This design was run with a modified .lib file in place of the original IHP SG13G2 PDK's. Gate delays, capacitances and power were changed (see the excerpt below), so these are not the results of the original IHP SG13G2. The PDK's .lef, .gds and wire RC files are unchanged.

===== src/rtl/bmc_rx_controller.sv =====
// Receive-path frame sequencer: hunts for the sync preamble, clears and feeds the BMC decoder,
// checks biphase-mark legality and captures each decoded block into a valid/ready register.
module bmc_rx_controller #(
  parameter logic [7:0]  SYNC_WORD = 8'hE8,
  parameter int unsigned HALF_BITS = 56,
  parameter int unsigned TIMEOUT   = 255
) (
  input  logic        clk,
  input  logic        rst,
  input  logic        in_valid,
  input  logic        in_bit,
  output logic        in_ready,
  output logic        dec_clear,
  output logic        dec_valid,
  output logic        dec_bit,
  input  logic [27:0] dec_block,
  output logic        o_valid,
  output logic [27:0] o_block,
  input  logic        o_ready,
  output logic        bmc_err,
  output logic        timeout_err,
  output logic [7:0]  drop_count
);

  localparam int unsigned CntW  = $clog2(HALF_BITS);
  localparam int unsigned IdleW = $clog2(TIMEOUT + 1);

  typedef enum logic [1:0] {StHunt, StClear, StRecv, StCapture} state_e;

  state_e            state_q, state_d;
  logic [7:0]        shreg_q, shreg_d;
  logic [CntW-1:0]   cnt_q, cnt_d;
  logic [IdleW-1:0]  idle_q, idle_d;
  logic              prev_q, prev_d;
  logic [27:0]       o_block_q, o_block_d;
  logic              o_valid_q, o_valid_d;
  logic              bmc_err_q, bmc_err_d;
  logic              timeout_err_q, timeout_err_d;
  logic [7:0]        drop_q, drop_d;

  logic       transfer;
  logic       abort;
  logic       bmc_bad;
  logic       last_idx;
  logic       capture_fire;
  logic [7:0] shreg_new;

  assign in_ready     = (state_q == StHunt) || (state_q == StRecv);
  assign transfer     = in_valid && in_ready;
  assign dec_valid    = in_valid && (state_q == StRecv);
  assign dec_bit      = in_bit;
  assign dec_clear    = (state_q == StClear);
  assign shreg_new    = {shreg_q[6:0], in_bit};
  // Even half-bits open a data bit and must toggle the line level.
  assign bmc_bad      = !cnt_q[0] && (in_bit == prev_q);
  assign last_idx     = (cnt_q == CntW'(HALF_BITS - 1));
  assign capture_fire = (state_q == StCapture) && (!o_valid_q || o_ready);

  always_comb begin
    state_d       = state_q;
    shreg_d       = shreg_q;
    cnt_d         = cnt_q;
    idle_d        = idle_q;
    prev_d        = prev_q;
    bmc_err_d     = 1'b0;
    timeout_err_d = 1'b0;
    abort         = 1'b0;

    unique case (state_q)
      StHunt: begin
        if (transfer) begin
          shreg_d = shreg_new;
          if (shreg_new == SYNC_WORD) state_d = StClear;
        end
      end
      StClear: begin
        cnt_d   = '0;
        prev_d  = SYNC_WORD[0];
        state_d = StRecv;
      end
      StRecv: begin
        if (transfer) begin
          idle_d = '0;
          prev_d = in_bit;
          cnt_d  = cnt_q + CntW'(1);
          if (bmc_bad) begin
            bmc_err_d = 1'b1;
            abort     = 1'b1;
            state_d   = StHunt;
          end else if (last_idx) begin
            state_d = StCapture;
          end
        end else if (idle_q == IdleW'(TIMEOUT - 1)) begin
          timeout_err_d = 1'b1;
          abort         = 1'b1;
          state_d       = StHunt;
        end else begin
          idle_d = idle_q + IdleW'(1);
        end
      end
      StCapture: begin
        if (capture_fire) state_d = StHunt;
      end
      default: state_d = StHunt;
    endcase

    // Every return to HUNT demands a complete fresh preamble.
    if (state_d == StHunt && state_q != StHunt) begin
      shreg_d = '0;
      idle_d  = '0;
    end
  end

  always_comb begin
    drop_d    = (abort && drop_q != 8'hFF) ? drop_q + 8'd1 : drop_q;
    o_block_d = capture_fire ? dec_block : o_block_q;
    if (capture_fire)  o_valid_d = 1'b1;
    else if (o_ready)  o_valid_d = 1'b0;
    else               o_valid_d = o_valid_q;
  end

  always_ff @(posedge clk or negedge rst) begin
    if (!rst) begin
      state_q       <= StHunt;
      shreg_q       <= '0;
      cnt_q         <= '0;
      idle_q        <= '0;
      prev_q        <= 1'b0;
      o_block_q     <= '0;
      o_valid_q     <= 1'b0;
      bmc_err_q     <= 1'b0;
      timeout_err_q <= 1'b0;
      drop_q        <= '0;
    end else begin
      state_q       <= state_d;
      shreg_q       <= shreg_d;
      cnt_q         <= cnt_d;
      idle_q        <= idle_d;
      prev_q        <= prev_d;
      o_block_q     <= o_block_d;
      o_valid_q     <= o_valid_d;
      bmc_err_q     <= bmc_err_d;
      timeout_err_q <= timeout_err_d;
      drop_q        <= drop_d;
    end
  end

  assign o_valid     = o_valid_q;
  assign o_block     = o_block_q;
  assign bmc_err     = bmc_err_q;
  assign timeout_err = timeout_err_q;
  assign drop_count  = drop_q;

endmodule


===== config.mk =====
export PLATFORM = ihp-sg13g2
export DESIGN_NAME = bmc_rx_controller
export DESIGN_NICKNAME = d
export VERILOG_FILES = /design/src/rtl/bmc_rx_controller.sv
export SDC_FILE = /design/constraint.sdc
export NUM_CORES = 1
export LEC_CHECK = 0
export BUFFER_PORTS_ARGS = -buffer_cell sg13g2_buf_2
export CAP_MARGIN = 20
export CORE_MARGIN = 30
export CORE_UTILIZATION = 46
export DETAILED_ROUTE_END_ITERATION = 16
export LIB_FILES = /design/modified/sg13g2_stdcell_typ_1p20V_25C.lib
export PLACE_DENSITY = 0.72
export SLEW_MARGIN = 20
export SYNTH_ARGS = -nofsm -noshare
export SYNTH_HDL_FRONTEND = slang
export SYNTH_SLANG_ARGS = --single-unit

===== constraint.sdc =====
create_clock -name clk -period 2.2 [get_ports clk]
set_input_delay 0.33 -clock clk [delete_from_list [all_inputs] [get_ports clk]]
set_output_delay 0.33 -clock clk [all_outputs]
set_load 0.05 [all_outputs]

===== ihp-sg13g2_excerpts/config.mk =====
# Some lines of ihp-sg13g2/config.mk
# The design's config.mk overrides what is set with ?=.
export DONT_USE_CELLS += \
sg13g2_lgcp_1 \
sg13g2_sighold \
sg13g2_slgcp_1 \
sg13g2_dfrbp_2
export MIN_ROUTING_LAYER    ?= Metal2
export MAX_ROUTING_LAYER    ?= Metal5

===== ihp-sg13g2_excerpts/tech.lef =====
# Some lines of ihp-sg13g2/lef/sg13g2_tech.lef
LAYER Metal2
  TYPE ROUTING ;
  DIRECTION VERTICAL ;
  PITCH 0.48 ;
  WIDTH 0.20 ;
END Metal2
LAYER Metal3
  TYPE ROUTING ;
  DIRECTION HORIZONTAL ;
  PITCH 0.42 ;
  WIDTH 0.20 ;
END Metal3
LAYER Metal4
  TYPE ROUTING ;
  DIRECTION VERTICAL ;
  PITCH 0.48 ;
  WIDTH 0.20 ;
END Metal4
LAYER Metal5
  TYPE ROUTING ;
  DIRECTION HORIZONTAL ;
  PITCH 0.42 ;
  WIDTH 0.20 ;
END Metal5
# Some lines of ihp-sg13g2/lef/sg13g2_stdcell.lef
SITE CoreSite
  CLASS CORE ;
  SIZE 0.48 BY 3.78 ;
END CoreSite

===== ihp-sg13g2_excerpts/setRC.tcl =====
# Some lines of ihp-sg13g2/setRC.tcl
# Resistance in kohm and capacitance in pF, per um of wire. Final timing uses extracted values instead.
set_layer_rc -layer Metal2 -resistance 2.53519E-03 -capacitance 1.69121E-04
set_layer_rc -layer Metal3 -resistance 1.54329E-03 -capacitance 1.82832E-04
set_layer_rc -layer Metal4 -resistance 6.31424E-04 -capacitance 1.66454E-04
set_layer_rc -layer Metal5 -resistance 6.84051E-04 -capacitance 8.57431E-05
set_wire_rc -signal -resistance 2.07259E-03 -capacitance 1.73072E-04
set_wire_rc -clock -resistance 2.48603E-03 -capacitance 1.44812E-04

===== ihp-sg13g2_excerpts/modified/cells.lib =====
/* modified .lib (not the original values) */
/* An excerpt, not the whole library; the values are the modified ones that the flow read. Cells:
   for some kinds of gate, the type with the most instances after synthesis of run 1. It also covers
   part of the worst setup path after synthesis of run 1. Delay tables are given for some arcs of
   that path, cut to the rows and columns near its slews and loads. The other tables are samples,
   cut to their first index points. Other cells, attributes and tables are omitted. */
/* /design/modified/sg13g2_stdcell_typ_1p20V_25C.lib (modified) */
library (sg13g2_stdcell_typ_1p20V_25C) {
  delay_model : table_lookup;
  capacitive_load_unit (1,pf);
  leakage_power_unit : "1pW";
  time_unit : "1ns";
  voltage_unit : "1V";
  nom_voltage : 1.2;
  power_lut_template (POWER_7x7ds1) {
    variable_1 : input_transition_time;
    variable_2 : total_output_net_capacitance;
  }
  lu_table_template (TIMING_DELAY_7x7ds1) {
    variable_1 : input_net_transition;
    variable_2 : total_output_net_capacitance;
  }
  power_lut_template (passive_POWER_7x1ds1) {
    variable_1 : input_transition_time;
  }
  cell (sg13g2_a21oi_1) {
    area : 9.072;
    cell_leakage_power : 50.3699;
    pin (Y) {
      direction : "output";
      function : "!((A1*A2)+B1)";
      timing () {
        related_pin : "A1";
        timing_sense : negative_unate;
        timing_type : combinational;
        cell_rise (TIMING_DELAY_7x7ds1) {
          index_1 ("0.0186, 0.0966");
          index_2 ("0.001, 0.0234");
          values ( \
            "0.0384664, 0.146536", \
            "0.0595712, 0.173153" \
          );
        }
      }
    }
    pin (A1) {
      direction : "input";
      capacitance : 0.00274267;
    }
    pin (A2) {
      direction : "input";
      capacitance : 0.00277504;
    }
    pin (B1) {
      direction : "input";
      capacitance : 0.00261924;
    }
  }
  cell (sg13g2_and2_1) {
    area : 9.072;
    cell_leakage_power : 78.4377;
    pin (X) {
      direction : "output";
      function : "(A*B)";
      timing () {
        related_pin : "A";
        timing_sense : positive_unate;
        timing_type : combinational;
        cell_rise (TIMING_DELAY_7x7ds1) {
          index_1 ("0.0186, 0.0966, 0.174");
          index_2 ("0.001, 0.0234, 0.039");
          values ( \
            "0.0609937, 0.124275, 0.164482", \
            "0.0906082, 0.154785, 0.194922", \
            "0.110042, 0.174979, 0.215324" \
          );
        }
      }
    }
    pin (A) {
      direction : "input";
      capacitance : 0.00244086;
    }
    pin (B) {
      direction : "input";
      capacitance : 0.00243468;
    }
  }
  cell (sg13g2_buf_4) {
    area : 14.5152;
    cell_leakage_power : 280.004;
    pin (X) {
      direction : "output";
      function : "A";
      timing () {
        related_pin : "A";
        timing_sense : positive_unate;
        timing_type : combinational;
        cell_rise (TIMING_DELAY_7x7ds1) {
          index_1 ("0.0186, 0.0966, 0.174");
          index_2 ("0.001, 0.0936");
          values ( \
            "0.0623592, 0.128895", \
            "0.0990546, 0.166632", \
            "0.125021, 0.194774" \
          );
        }
      }
    }
    pin (A) {
      direction : "input";
      capacitance : 0.00273959;
    }
  }
  cell (sg13g2_dfrbpq_1) {
    area : 48.9888;
    cell_leakage_power : 336.941;
    pin (Q) {
      direction : "output";
      function : "IQ";
      timing () {
        related_pin : "CLK";
        timing_sense : non_unate;
        timing_type : rising_edge;
        cell_rise (TIMING_DELAY_7x7ds1) {
          index_1 ("0.0186, 0.0966");
          index_2 ("0.001, 0.0234, 0.039");
          values ( \
            "0.201642, 0.285807, 0.341685", \
            "0.250109, 0.335016, 0.391043" \
          );
        }
      }
    }
    pin (CLK) {
      direction : "input";
      capacitance : 0.00268659;
      internal_power () {
        rise_power (passive_POWER_7x1ds1) {
          index_1 ("0.0186, 0.0966, 0.174");
          values ( \
            "0.0161283, 0.0155643, 0.0156029" \
          );
        }
      }
    }
    pin (D) {
      direction : "input";
      capacitance : 0.00137703;
    }
    pin (RESET_B) {
      direction : "input";
      capacitance : 0.00493406;
    }
    ff (IQ,IQN) {
      clear : "RESET_B'";
      clocked_on : "CLK";
      next_state : "D";
    }
  }
  cell (sg13g2_inv_1) {
    area : 5.4432;
    cell_leakage_power : 34.6518;
    pin (Y) {
      direction : "output";
      function : "!(A)";
      timing () {
        related_pin : "A";
        timing_sense : negative_unate;
        timing_type : combinational;
        cell_fall (TIMING_DELAY_7x7ds1) {
          index_1 ("0.0186, 0.0966, 0.174");
          index_2 ("0.039, 0.0648, 0.108");
          values ( \
            "0.0980794, 0.150444, 0.238131", \
            "0.143043, 0.196567, 0.284286", \
            "0.180478, 0.239069, 0.329336" \
          );
        }
      }
    }
    pin (A) {
      direction : "input";
      capacitance : 0.00283878;
    }
  }
  cell (sg13g2_mux2_1) {
    area : 18.144;
    cell_leakage_power : 115.779;
    pin (X) {
      direction : "output";
      function : "(!S*A0)+(S*A1)";
      timing () {
        related_pin : "A1";
        timing_sense : positive_unate;
        timing_type : combinational;
        cell_fall (TIMING_DELAY_7x7ds1) {
          index_1 ("0.0966, 0.174");
          index_2 ("0.001, 0.0234");
          values ( \
            "0.14669, 0.233058", \
            "0.174077, 0.262868" \
          );
        }
      }
      internal_power () {
        related_pin : "S";
        rise_power (POWER_7x7ds1) {
          index_1 ("0.0186, 0.0966, 0.174");
          index_2 ("0.001, 0.0234");
          values ( \
            "0.012889, 0.0134295", \
            "0.0127593, 0.0132724", \
            "0.012715, 0.0131275" \
          );
        }
      }
    }
    pin (A0) {
      direction : "input";
      capacitance : 0.00264152;
    }
    pin (A1) {
      direction : "input";
      capacitance : 0.00274038;
    }
    pin (S) {
      direction : "input";
      capacitance : 0.00479779;
    }
  }
  cell (sg13g2_nand2_1) {
    area : 7.2576;
    cell_leakage_power : 44.6851;
    pin (Y) {
      direction : "output";
      function : "!(A*B)";
      timing () {
        related_pin : "A";
        timing_sense : negative_unate;
        timing_type : combinational;
        cell_rise (TIMING_DELAY_7x7ds1) {
          index_1 ("0.0186, 0.0966");
          index_2 ("0.001, 0.0234, 0.039");
          values ( \
            "0.0172657, 0.0660138, 0.098873", \
            "0.0332163, 0.0984299, 0.132461" \
          );
        }
      }
    }
    pin (A) {
      direction : "input";
      capacitance : 0.00251076;
    }
    pin (B) {
      direction : "input";
      capacitance : 0.00259096;
    }
  }
  cell (sg13g2_nor2_1) {
    area : 7.2576;
    cell_leakage_power : 60.5342;
    pin (Y) {
      direction : "output";
      function : "!(A+B)";
      timing () {
        related_pin : "A";
        timing_sense : negative_unate;
        timing_type : combinational;
        cell_rise (TIMING_DELAY_7x7ds1) {
          index_1 ("0.174, 0.3294, 0.6408");
          index_2 ("0.039, 0.0648, 0.108, 0.18");
          values ( \
            "0.361117, 0.527863, 0.806459, 1.27025", \
            "0.421804, 0.592336, 0.871788, 1.33558", \
            "0.524823, 0.71228, 1.00271, 1.47006" \
          );
        }
      }
    }
    pin (A) {
      direction : "input";
      capacitance : 0.00285824;
    }
    pin (B) {
      direction : "input";
      capacitance : 0.00274392;
    }
  }
  cell (sg13g2_nor2b_1) {
    area : 9.072;
    pin (Y) {
      direction : "output";
      function : "!(A+!B_N)";
      timing () {
        related_pin : "A";
        timing_sense : negative_unate;
        timing_type : combinational;
        cell_fall (TIMING_DELAY_7x7ds1) {
          index_1 ("0.174, 0.3294, 0.6408");
          index_2 ("0.001, 0.0234");
          values ( \
            "0.0610191, 0.172648", \
            "0.0770104, 0.230215", \
            "0.0976854, 0.314453" \
          );
        }
      }
    }
    pin (A) {
      direction : "input";
      capacitance : 0.00274807;
    }
    pin (B_N) {
      direction : "input";
      capacitance : 0.00212997;
    }
  }
  cell (sg13g2_o21ai_1) {
    area : 9.072;
    cell_leakage_power : 60.7872;
    pin (Y) {
      direction : "output";
      function : "!((A1+A2)*B1)";
      timing () {
        related_pin : "A1";
        timing_sense : negative_unate;
        timing_type : combinational;
        cell_rise (TIMING_DELAY_7x7ds1) {
          index_1 ("0.0186, 0.0966");
          index_2 ("0.001, 0.0234, 0.039");
          values ( \
            "0.0695152, 0.232572, 0.344223", \
            "0.0991622, 0.266273, 0.378219" \
          );
        }
      }
      internal_power () {
        related_pin : "B1";
        rise_power (POWER_7x7ds1) {
          index_1 ("0.0186, 0.0966");
          index_2 ("0.001, 0.0234, 0.039");
          values ( \
            "0.00236481, 0.00308194, 0.00307129", \
            "0.00215065, 0.00275236, 0.00280677" \
          );
        }
      }
    }
    pin (A1) {
      direction : "input";
      capacitance : 0.00242752;
    }
    pin (A2) {
      direction : "input";
      capacitance : 0.00240523;
    }
    pin (B1) {
      direction : "input";
      capacitance : 0.00231093;
    }
  }
  cell (sg13g2_or2_1) {
    area : 9.072;
    cell_leakage_power : 72.3838;
    pin (X) {
      direction : "output";
      function : "(A+B)";
      timing () {
        related_pin : "A";
        timing_sense : positive_unate;
        timing_type : combinational;
        cell_rise (TIMING_DELAY_7x7ds1) {
          index_1 ("0.0186, 0.0966");
          index_2 ("0.001, 0.0234, 0.039");
          values ( \
            "0.0467844, 0.101543, 0.137592", \
            "0.0776302, 0.132823, 0.168917" \
          );
        }
      }
    }
    pin (A) {
      direction : "input";
      capacitance : 0.001975;
    }
    pin (B) {
      direction : "input";
      capacitance : 0.0018377;
    }
  }
  cell (sg13g2_xnor2_1) {
    area : 14.5152;
    cell_leakage_power : 87.6452;
    pin (Y) {
      direction : "output";
      function : "!(A^B)";
      timing () {
        related_pin : "A";
        timing_sense : non_unate;
        timing_type : combinational;
        cell_rise (TIMING_DELAY_7x7ds1) {
          index_1 ("0.0186, 0.0966");
          index_2 ("0.001, 0.0234");
          values ( \
            "0.0527642, 0.180823", \
            "0.0794797, 0.212026" \
          );
        }
      }
    }
    pin (A) {
      direction : "input";
      capacitance : 0.00601532;
    }
    pin (B) {
      direction : "input";
      capacitance : 0.00544449;
    }
  }
}

The following results are with the modified .lib, not the original.
# Word-level counts from Yosys, hierarchy flattened

Cells that the tools add are included.

Output and inout port bits: 43
Bits of input ports: 33
Logic and storage cells: 73
Memories kept: 0
RAM bits: 0
ROM bits: 0
Bits in latches: 0
Flip-flop bits (word level): 63

Equality and inequality tests: 10
$mul: 0
Div/mod/pow operators: 0
Order comparisons: 0
Shifts and indexed selects: 0
Reductions and logical operators: 21
Muxes and demuxes: 29
Add/sub/neg operators: 3
Bitwise logic cells: 0

Operators with widths:

| kind                | number |
|---|---|
| $mux 8              | 4 |
| $mux 7              | 3 |
| $add 8x1->8 const B | 2 |
| $eq 8x8->1 const B  | 2 |
| $mux 2              | 7 |
| $pmux 6 s2          | 1 |
| $reduce_bool 2->1   | 6 |
| $mux 1              | 11 |
| $ne 8x8->1 const B  | 1 |
| $pmux 2 s4          | 1 |
| $add 6x1->6 const B | 1 |
| $eq 6x6->1 const B  | 1 |
| $logic_and 1x1->1   | 6 |
| $mux 6              | 1 |
| $reduce_and 2->1    | 3 |
| $eq 2x2->1 const B  | 2 |
| $logic_not 2->1     | 2 |
| $ne 3x2->1 const B  | 1 |
| $eq 2x1->1 const B  | 1 |
| $logic_not 1->1     | 2 |
| $logic_or 1x1->1    | 2 |
| $ne 2x2->1 const B  | 1 |
| $pmux 1 s2          | 1 |
| $eq 1x1->1          | 1 |

# Longest topological paths before layout

Gate-level depths: netlist of run 1.

Depth in word-level cells: 9
Mapped depth: 7
Mapped depth without buffers: 5

# Worst setup path before layout of run 1

Ideal clock, no wire load.

Kind: register -> register
Start point: reg state_q[0]
End point: reg prev_q
Data required time: 2040 ps
Setup time: 160 ps
Data arrival time: 1265 ps
Slack: 775 ps
Cell stages (with the launch flop): 6
Path buffers: 1
Clock period less this slack: 1425 ps
Path through: dfrbpq_1 -> buf_4 -> inv_1 -> nor2_1 -> nor2b_1 -> mux2_1

Longest elaborated chain between the ends: 5
Elaborated cells between the ends (all ways): 9
Classes of those cells: 3 x eq/ne; 1 x mux; 5 x reduce/logical

RTL lines:

| element                                              | line | text |
|---|---|---|
| start: declaration                                   | 30   | `state_e state_q, state_d;` |
| start signal: assignment                             | 124  | `state_q <= StHunt;` |
| start signal: assignment                             | 135  | `state_q <= state_d;` |
| $eq 2x2->1 / $logic_not 2->1 (equally long branches) | 48   | `assign in_ready = (state_q == StHunt) \|\| (state_q == StRecv);` |
| $logic_or 1x1->1 (*)                                 | 48   |  |
| net in_ready                                         | 12   | `output logic in_ready,` |
| $logic_and 1x1->1 (*)                                | 49   | `assign transfer = in_valid && in_ready;` |
| $ne 2x2->1 (no line) (*)                             | n/a  |  |
| $reduce_and 2->1 (no line) (*)                       | n/a  |  |
| end signal: assignment                               | 139  | `prev_q <= prev_d;` |
| end: declaration                                     | 34   | `logic prev_q, prev_d;` |

The timed path passes the listed nets; every way through them passes the cells marked *.
A chain may end at the register's enable or synchronous reset.

# Worst setup path after layout of run 1

Start point: reg state_q[1]
End point: reg o_block_q[14] (netlist: o_block[14])

Longest elaborated chain between the ends: 2

RTL lines:

| element                | line | text |
|---|---|---|
| $eq 2x2->1             | 57   | `assign capture_fire = (state_q == StCapture) && (!o_valid_q \|\| o_ready);` |
| $logic_and 1x1->1      | 57   |  |
| end signal: assignment | 140  | `o_block_q <= o_block_d;` |
| end: declaration       | 35   | `logic [27:0] o_block_q, o_block_d;` |

No other way between the ends.

# Use of the excerpt's cells after synthesis of run 1

Instances and area:

| cell                          | number | total area (um2) |
|---|---|---|
| dfrbpq_1                      | 63     | 3086.3 |
| mux2_1                        | 31     | 562.5 |
| o21ai_1                       | 19     | 172.4 |
| nand2_1                       | 15     | 108.9 |
| nor2_1                        | 15     | 108.9 |
| inv_1                         | 15     | 81.6 |
| a21oi_1                       | 12     | 108.9 |
| xnor2_1                       | 7      | 101.6 |
| nor2b_1                       | 6      | 54.4 |
| and2_1                        | 5      | 45.4 |
| buf_4                         | 4      | 58.1 |
| or2_1                         | 3      | 27.2 |
| types not in the excerpt (19) | 55     | 631.3 |
| total                         | 250    | 5147.3 |

# Slew, load and delay along the worst setup path after synthesis of run 1

Ideal clock, no wire load.

Kind: register -> register
Clock arrival at the launching flip-flop: 0.0000 ns

Arcs:

| cell     | arc      | transitions  | input slew (ns) | load capacitance (pF) | cell delay (ns) | output arrival (ns) |
|---|---|---|---|---|---|---|
| dfrbpq_1 | CLK -> Q | rise -> rise | 0.0000          | 0.0048                | 0.2044          | 0.2044 |
| buf_4    | A -> X   | rise -> rise | 0.0411          | 0.0255                | 0.0906          | 0.2951 |
| inv_1    | A -> Y   | rise -> fall | 0.0380          | 0.0662                | 0.1646          | 0.4597 |
| nor2_1   | A -> Y   | fall -> rise | 0.1876          | 0.0661                | 0.5419          | 1.0016 |
| nor2b_1  | A -> Y   | rise -> fall | 0.6179          | 0.0027                | 0.1123          | 1.1139 |
| mux2_1   | A1 -> X  | fall -> fall | 0.1059          | 0.0014                | 0.1515          | 1.2654 |

Data arrival time: 1.2654 ns
Data required time: 2.0400 ns
Slack: 0.7746 ns

The following results are with the modified .lib, not the original.
==> run metrics, run 1 <==
TritonCTS clock tree built; Max Cap Viol 0; Yosys reg bits 63; # diodes 0; switching share of power 11.68%; vias in the first global route 2146; initial detailed-routing violation count 76; worst path bufs/invs 3; vias 2056; H-tree Lvls 4; Power Internal 2.947 mW; Final period util 70.39%; initial antenna violation count 0; Comb power frac 5.0%; top post-synthesis cells by count dfrbpq_1, mux2_1, o21ai_1; DP HPWL 8001 µm; final core utilization 57.97%; violated checks max-fanout violations; layout cell share with drive strength beyond 1 27.22%; kind of critical path reg2reg; # Post-CTS Setup Buffers 0; routing usage on Metal4 0%; GRT Overall Usage 5.004%; Synth-to-Final Area Change 20.83%; crit path time final 1.549 ns; nets 383; DRC 0; relative slew slack 80.90%; skew final 0.002941 ns; unrepaired setup endpoints after global routing false; Root Buffer buf_4; worst skew pair latency 0.25 ns; layer with the highest usage Metal2; PostCTS Resize Cnt 0; distinct cell type count after synthesis 31; global route total overflow 0; CP required 2.29 ns; clk slew on worst S/H paths 0.02 ns; maximum VDD drop 0.003279 V; Num CTS Buffers 17; Syn Area/Cell 20.59 µm²; Post-synth top flop dfrbpq_1; first-pass GRT wire length 15170 µm; CP Launch Type flop; n_taps 0; Mapped Cells 250; hold_buf cts 0; post-synth top area cell dfrbpq_1; routed wire length 9941 µm; die area 0.02748 mm²; Yosys warnings 1; Pins Over Slew Limit 0; Worst-Margin Slew 0.4789 ns; sequential fraction of the synthesis area 59.96%; Hold Vio Cnt, Final 0; Post-Syn Area 0.005147 mm²; GR Util Metal2 14.08%; Yosys top cell area share 59.96%; Final setup viols 0; Lkg Pwr 186.0 nW; Worst setup EP type flop; final antenna-violating net count 0; die width 165.8 µm; run status complete, but fails checks; FP Rows 27; port bufs 75; Flop pwr share 70.7%; GR Layer Usage Metal3 6.771%; Mapped Nets 283; number of max-fanout violations in the final report 1; Starting Density 47.98%; Clk pwr share 24.4%; core area 0.01073 mm²; CP max-delay cell nor3_1; Max Fclk 0.6458 GHz; synth top area cells dfrbpq_1, mux2_1, o21ai_1; crit-path max FO 8; type of the tightest min-delay check in2reg; Final GP Congestion 0.5127; PwrDens 536.4 mW/mm²; via-per-instance ratio 5.891; top-count cell post-synth dfrbpq_1; slowest cell delay on critical path 0.41 ns; Avg WL per Cell 28.48 µm; pin count of the biggest net entering global routing 17; CP top delay family buffers and inverters; # IOs 76; TNS Setup 0 ns; Arr. time, crit path 1.64 ns; sw power 389.8 µW; most used cell, CP buf_1; Detailed Routing Iterations Pass 1 5; crit-path cells buf_1 > inv_1 > nor3_1 > buf_1 > mux2_1; Die H 165.8 µm; CTS Sinks 63; clk buf depth 2
-- worst paths after layout --
check,start,end,slack [ns],depth (start not counted)
worst max-delay path,state_q[1],o_block[14],0.65,5
worst min-delay path,in_bit,shreg_q[0],0.27,3
worst max register to register,state_q[1],o_block[14],0.65,5
worst min register to register,shreg_q[4],shreg_q[5],0.33,2
max in group asynchronous,rst,o_block[12],1.21,4
min in group asynchronous,rst,cnt_q[3],0.31,1
-- sequential cells by signal, indices dropped and copies added, names as in the netlist --
signal / flops
prev_q: 1
drop_count: 8
idle_q: 8
o_block: 28
timeout_err: 1
shreg_q: 7
bmc_err: 1
o_valid: 1
cnt_q: 6
state_q: 2
-- power groups by stage --
stage | registers (mW) | clock network, mW | logic [mW]
floorplan | 2.41 | 0 | 0.0599
global placement | 2.37 | 0 | 0.164
detailed placement | 2.37 | 0 | 0.167
CTS | 2.36 | 0.832 | 0.167
global route | 2.36 | 0.878 | 0.179
finish | 2.36 | 0.813 | 0.166
-- layout by cell type, fill, tap and decap left out, drive strengths merged --
cell type	netlist	final
buf	12	110
nor3	4	4
or4	2	2
nor4	2	2
or3	1	1
a22oi	4	4
xor2	3	3
xnor2	7	7
mux2	31	31
nand2b	4	4
a21oi	12	12
inv	15	16
dfrbpq	63	63
a21o	3	3
and2	5	5
nor2	15	15
or2	3	3
a221oi	1	1
and3	3	3
nand3b	4	4
nand3	7	7
nand2	15	15
and4	2	2
nor2b	6	6
nand4	7	7
o21ai	19	19
-- logic make-up after synthesis --
logic type | synth area share (%)
simple gates | 14.70
flops | 59.96
compound gates | 7.329
mux | 10.93
buf+inv | 4.265
xor+xnor | 2.820
-- routing by layer --
metal | vias to the layer above | wire length (µm)
Metal1 | 1111 | -
Metal5 | - | 14
Metal2 | 913 | 6086
Metal3 | 30 | 3758
Metal4 | 2 | 81
-- stage by stage --
stage / total power, mW / area, µm² / worst slack (ns) / instances / hold WS [ns]
2_1_floorplan: 2.470 / 5147 / 0.7746 / 250 / 0.3085
3_3_place_gp: 2.537 / 5822 / 0.6964 / 331 / 0.3177
3_5_place_dp: 2.541 / 5822 / 0.6643 / 331 / 0.3274
4_1_cts: 3.358 / 6220 / 0.6534 / 349 / 0.2747
5_1_grt: 3.419 / 6220 / 0.5149 / 349 / 0.2620
6_report: 3.337 / 6220 / 0.6514 / 349 / 0.2704
-- cell type report --
class	count	area, µm²
sequential	63	3086
inverter	15	81.65
fill	555	4509
multi-input combinational	160	1842
timing repair buffer	93	812.9
clock inverter	1	5.443
clock buffer	17	391.9
-- tightest hold or removal path, cell delays in order --
cell     delay (ns)
buf_2          0.07
nand2_1        0.03
o21ai_1        0.05
(Power assumes the default switching activity.)
==> inputs of run 2 (changes only) <==
Clock period 2.2 ns to 1.5 ns, I/O delays scaled along.
The following results are with the modified .lib, not the original.
==> run 2 against run 1 <==
Compared with the run above:
- the flow still finishes with violations (max-fanout violations)
- global-route usage is 0.21 points higher
- hold slack got worse by 0.11 ns
- design area grew 1.1%
- clock skew about the same
- power rose by 47%
- sequential share of layout area shrank 0.56 points
- critical path depth unchanged
- first-iteration DRC count up 97%
- flip-flop and latch count stayed put
- critical path type unchanged
- largest power group unchanged
- highest routed layer is now Metal4
==> run metrics, run 2 (same netlist as run 1, synthesis figures left out) <==
most common cell after layout, fill and taps aside buf_2; relative slew slack 89.55% (+8.6 points); R2R cell count 5 (unchanged); initial antenna violation count 0 (unchanged); port bufs 75 (unchanged); # IOs 76 (unchanged); kind of critical path reg2reg; PostCTS Resize Cnt 0 (unchanged); Hold Vio Cnt, Final 0 (unchanged); WL Metal2 6432 µm (+5.7%); slowest cell delay on critical path 0.29 ns (-0.12 ns); # Post-CTS Setup Buffers 0 (unchanged); R2R Setup Slk 0.16 ns (-0.49 ns); PnR worst setup slack 0.1647 ns (-0.4867 ns); Max Cap Viol 0 (unchanged); die width 165.8 µm (unchanged); type of the tightest min-delay check in2reg; TritonCTS clock tree built; flip-flop and latch area 0.003086 mm² (unchanged); Filler cells 570 (+2.7%); crit path capture o_block[25]; die area 0.02748 mm² (unchanged); via-per-instance ratio 6.008 (+2.0%); Worst setup EP type flop; most used cell, CP buf_1; total power 4.913 mW (+47%); first-pass GRT wire length 15760 µm (+3.9%); Num CTS Buffers 17 (unchanged); Synth-to-Final Area Change 22.21%; Metal3 wire length 3888 µm (+3.5%); Largest register FFs 28 (unchanged); Hold Crit Depth 3 (unchanged); R2R Path Start state_q[0]; CP required 1.60 ns (-0.69 ns); clk slew on worst S/H paths 0.03 ns (about the same); stages on the worst setup path 5 (unchanged); Worst-Margin Slew 0.2621 ns (-0.2168 ns); nets 393 (+2.6%); worst setup path startpoint state_q[0]; PwrDens 781.0 mW/mm² (+46%); Arr. time, crit path 1.43 ns (-0.21 ns); DP HPWL 8279 µm (+3.5%); pin count of the biggest net entering global routing 17 (unchanged); final core utilization 58.63% (+0.66 points); vias 2157 (+4.9%); CP Launch Type flop; skew final 0.003419 ns (+0.0004774 ns); crit-path max FO 8 (unchanged); Avg WL per Cell 29.10 µm (+2.2%); worst path bufs/invs 3 (unchanged); Finished Cell Area 0.006291 mm² (+1.1%); CTS Sinks 63 (unchanged); CP max-delay cell dfrbpq_1; most frequent cells in the layout buf_2, dfrbpq_1, mux2_1, buf_1, o21ai_1; multi-input logic area 0.001842 mm² (unchanged); worst skew pair latency 0.25 ns (about the same); Final setup viols 0 (unchanged); Max Fclk 0.7489 GHz (+16%); Worst R2R End o_block[25]; H-tree Lvls 4 (unchanged); maximum VDD drop 0.005444 V (+66%); GRT Overall Usage 5.217% (+0.21 points); cell area after placement 0.005893 mm² (+1.2%); Placement Setup Slack 0.1813 ns (-0.4830 ns); Starting Density 47.98% (unchanged); routed wire length 10450 µm (+5.1%); run status complete, but fails checks; FP Rows 27 (unchanged); Lkg Pwr 181.3 nW (-2.5%); unrepaired setup endpoints after global routing false; # diodes 0 (unchanged); Pins Over Slew Limit 0 (unchanged); DRC 0 (unchanged); vias in the first global route 2223 (+3.6%); Die H 165.8 µm (unchanged); clk buf depth 2 (unchanged); Metal4 WL 126 µm (+56%); Final period util 89.02% (+19 points); core area 0.01073 mm² (unchanged); n_taps 0 (unchanged); Root Buffer buf_4; hold_buf cts 0 (unchanged); final antenna-violating net count 0 (unchanged); TNS Setup 0 ns (unchanged); CP top delay family buffers and inverters; initial detailed-routing violation count 150 (+97%); Final GP Congestion 0.5117 (-0.20%); crit path time final 1.335 ns (-0.2133 ns); violated checks max-fanout violations; Detailed Routing Iterations Pass 1 4 (-1); layout cell share with drive strength beyond 1 26.18% (-1.0 points); number of max-fanout violations in the final report 1 (unchanged); global route total overflow 0 (unchanged); crit-path cells inv_1 > nor3_1 > buf_1 > buf_1 > mux2_1
## run 2: cell type report
type | instances | area share, %
Clock buffer | 17 | 6.230
Clock inverter | 1 | 0.08653
Inverter | 15 | 1.298
Multi-Input combinational cell | 160 | 29.28
Sequential cell | 63 | 49.06
Timing Repair Buffer | 103 | 14.05
## run 2: worst register-to-register path, stage by stage, from the launching register on
cell and delay, ns:
dfrbpq_1 0.29, inv_1 0.14, nor3_1 0.13, buf_1 0.17, buf_1 0.21, mux2_1 0.24
## run 2: layer usage
metal | part of all wire (%) | vias up | track usage, %
Metal3 | 37 | 23 | 6.858
Metal2 | 62 | 1000 | 14.94
Metal4 | 1.2 | 0 | 0
Metal5 | 0 | - | 0
Metal1 | - | 1134 | -
## run 2: how the worst min path moves through the flow
| stage | start | endpoint |
|---|---|---|
| 2_1_floorplan | shreg_q[4] | shreg_q[5] |
| 3_3_place_gp | shreg_q[4] | shreg_q[5] |
| 3_5_place_dp | shreg_q[4] | shreg_q[5] |
| 4_1_cts | in_bit | shreg_q[0] |
| 5_1_grt | in_bit | shreg_q[0] |
| 6_report | in_bit | shreg_q[0] |
## run 2: metrics by stage
stage,instances,hold WS (ns)
floorplan,250,0.3085
global placement,341,0.3203
detailed placement,341,0.3291
global route,359,0.1551
CTS,359,0.1607
finish,359,0.1630
## run 2: power breakdown
part	switching, mW	internal [mW]	total (mW)
clock	0.411	0.797	1.21
sequential	0.0313	3.42	3.45
combinational	0.145	0.107	0.252
total	0.587	4.33	4.91
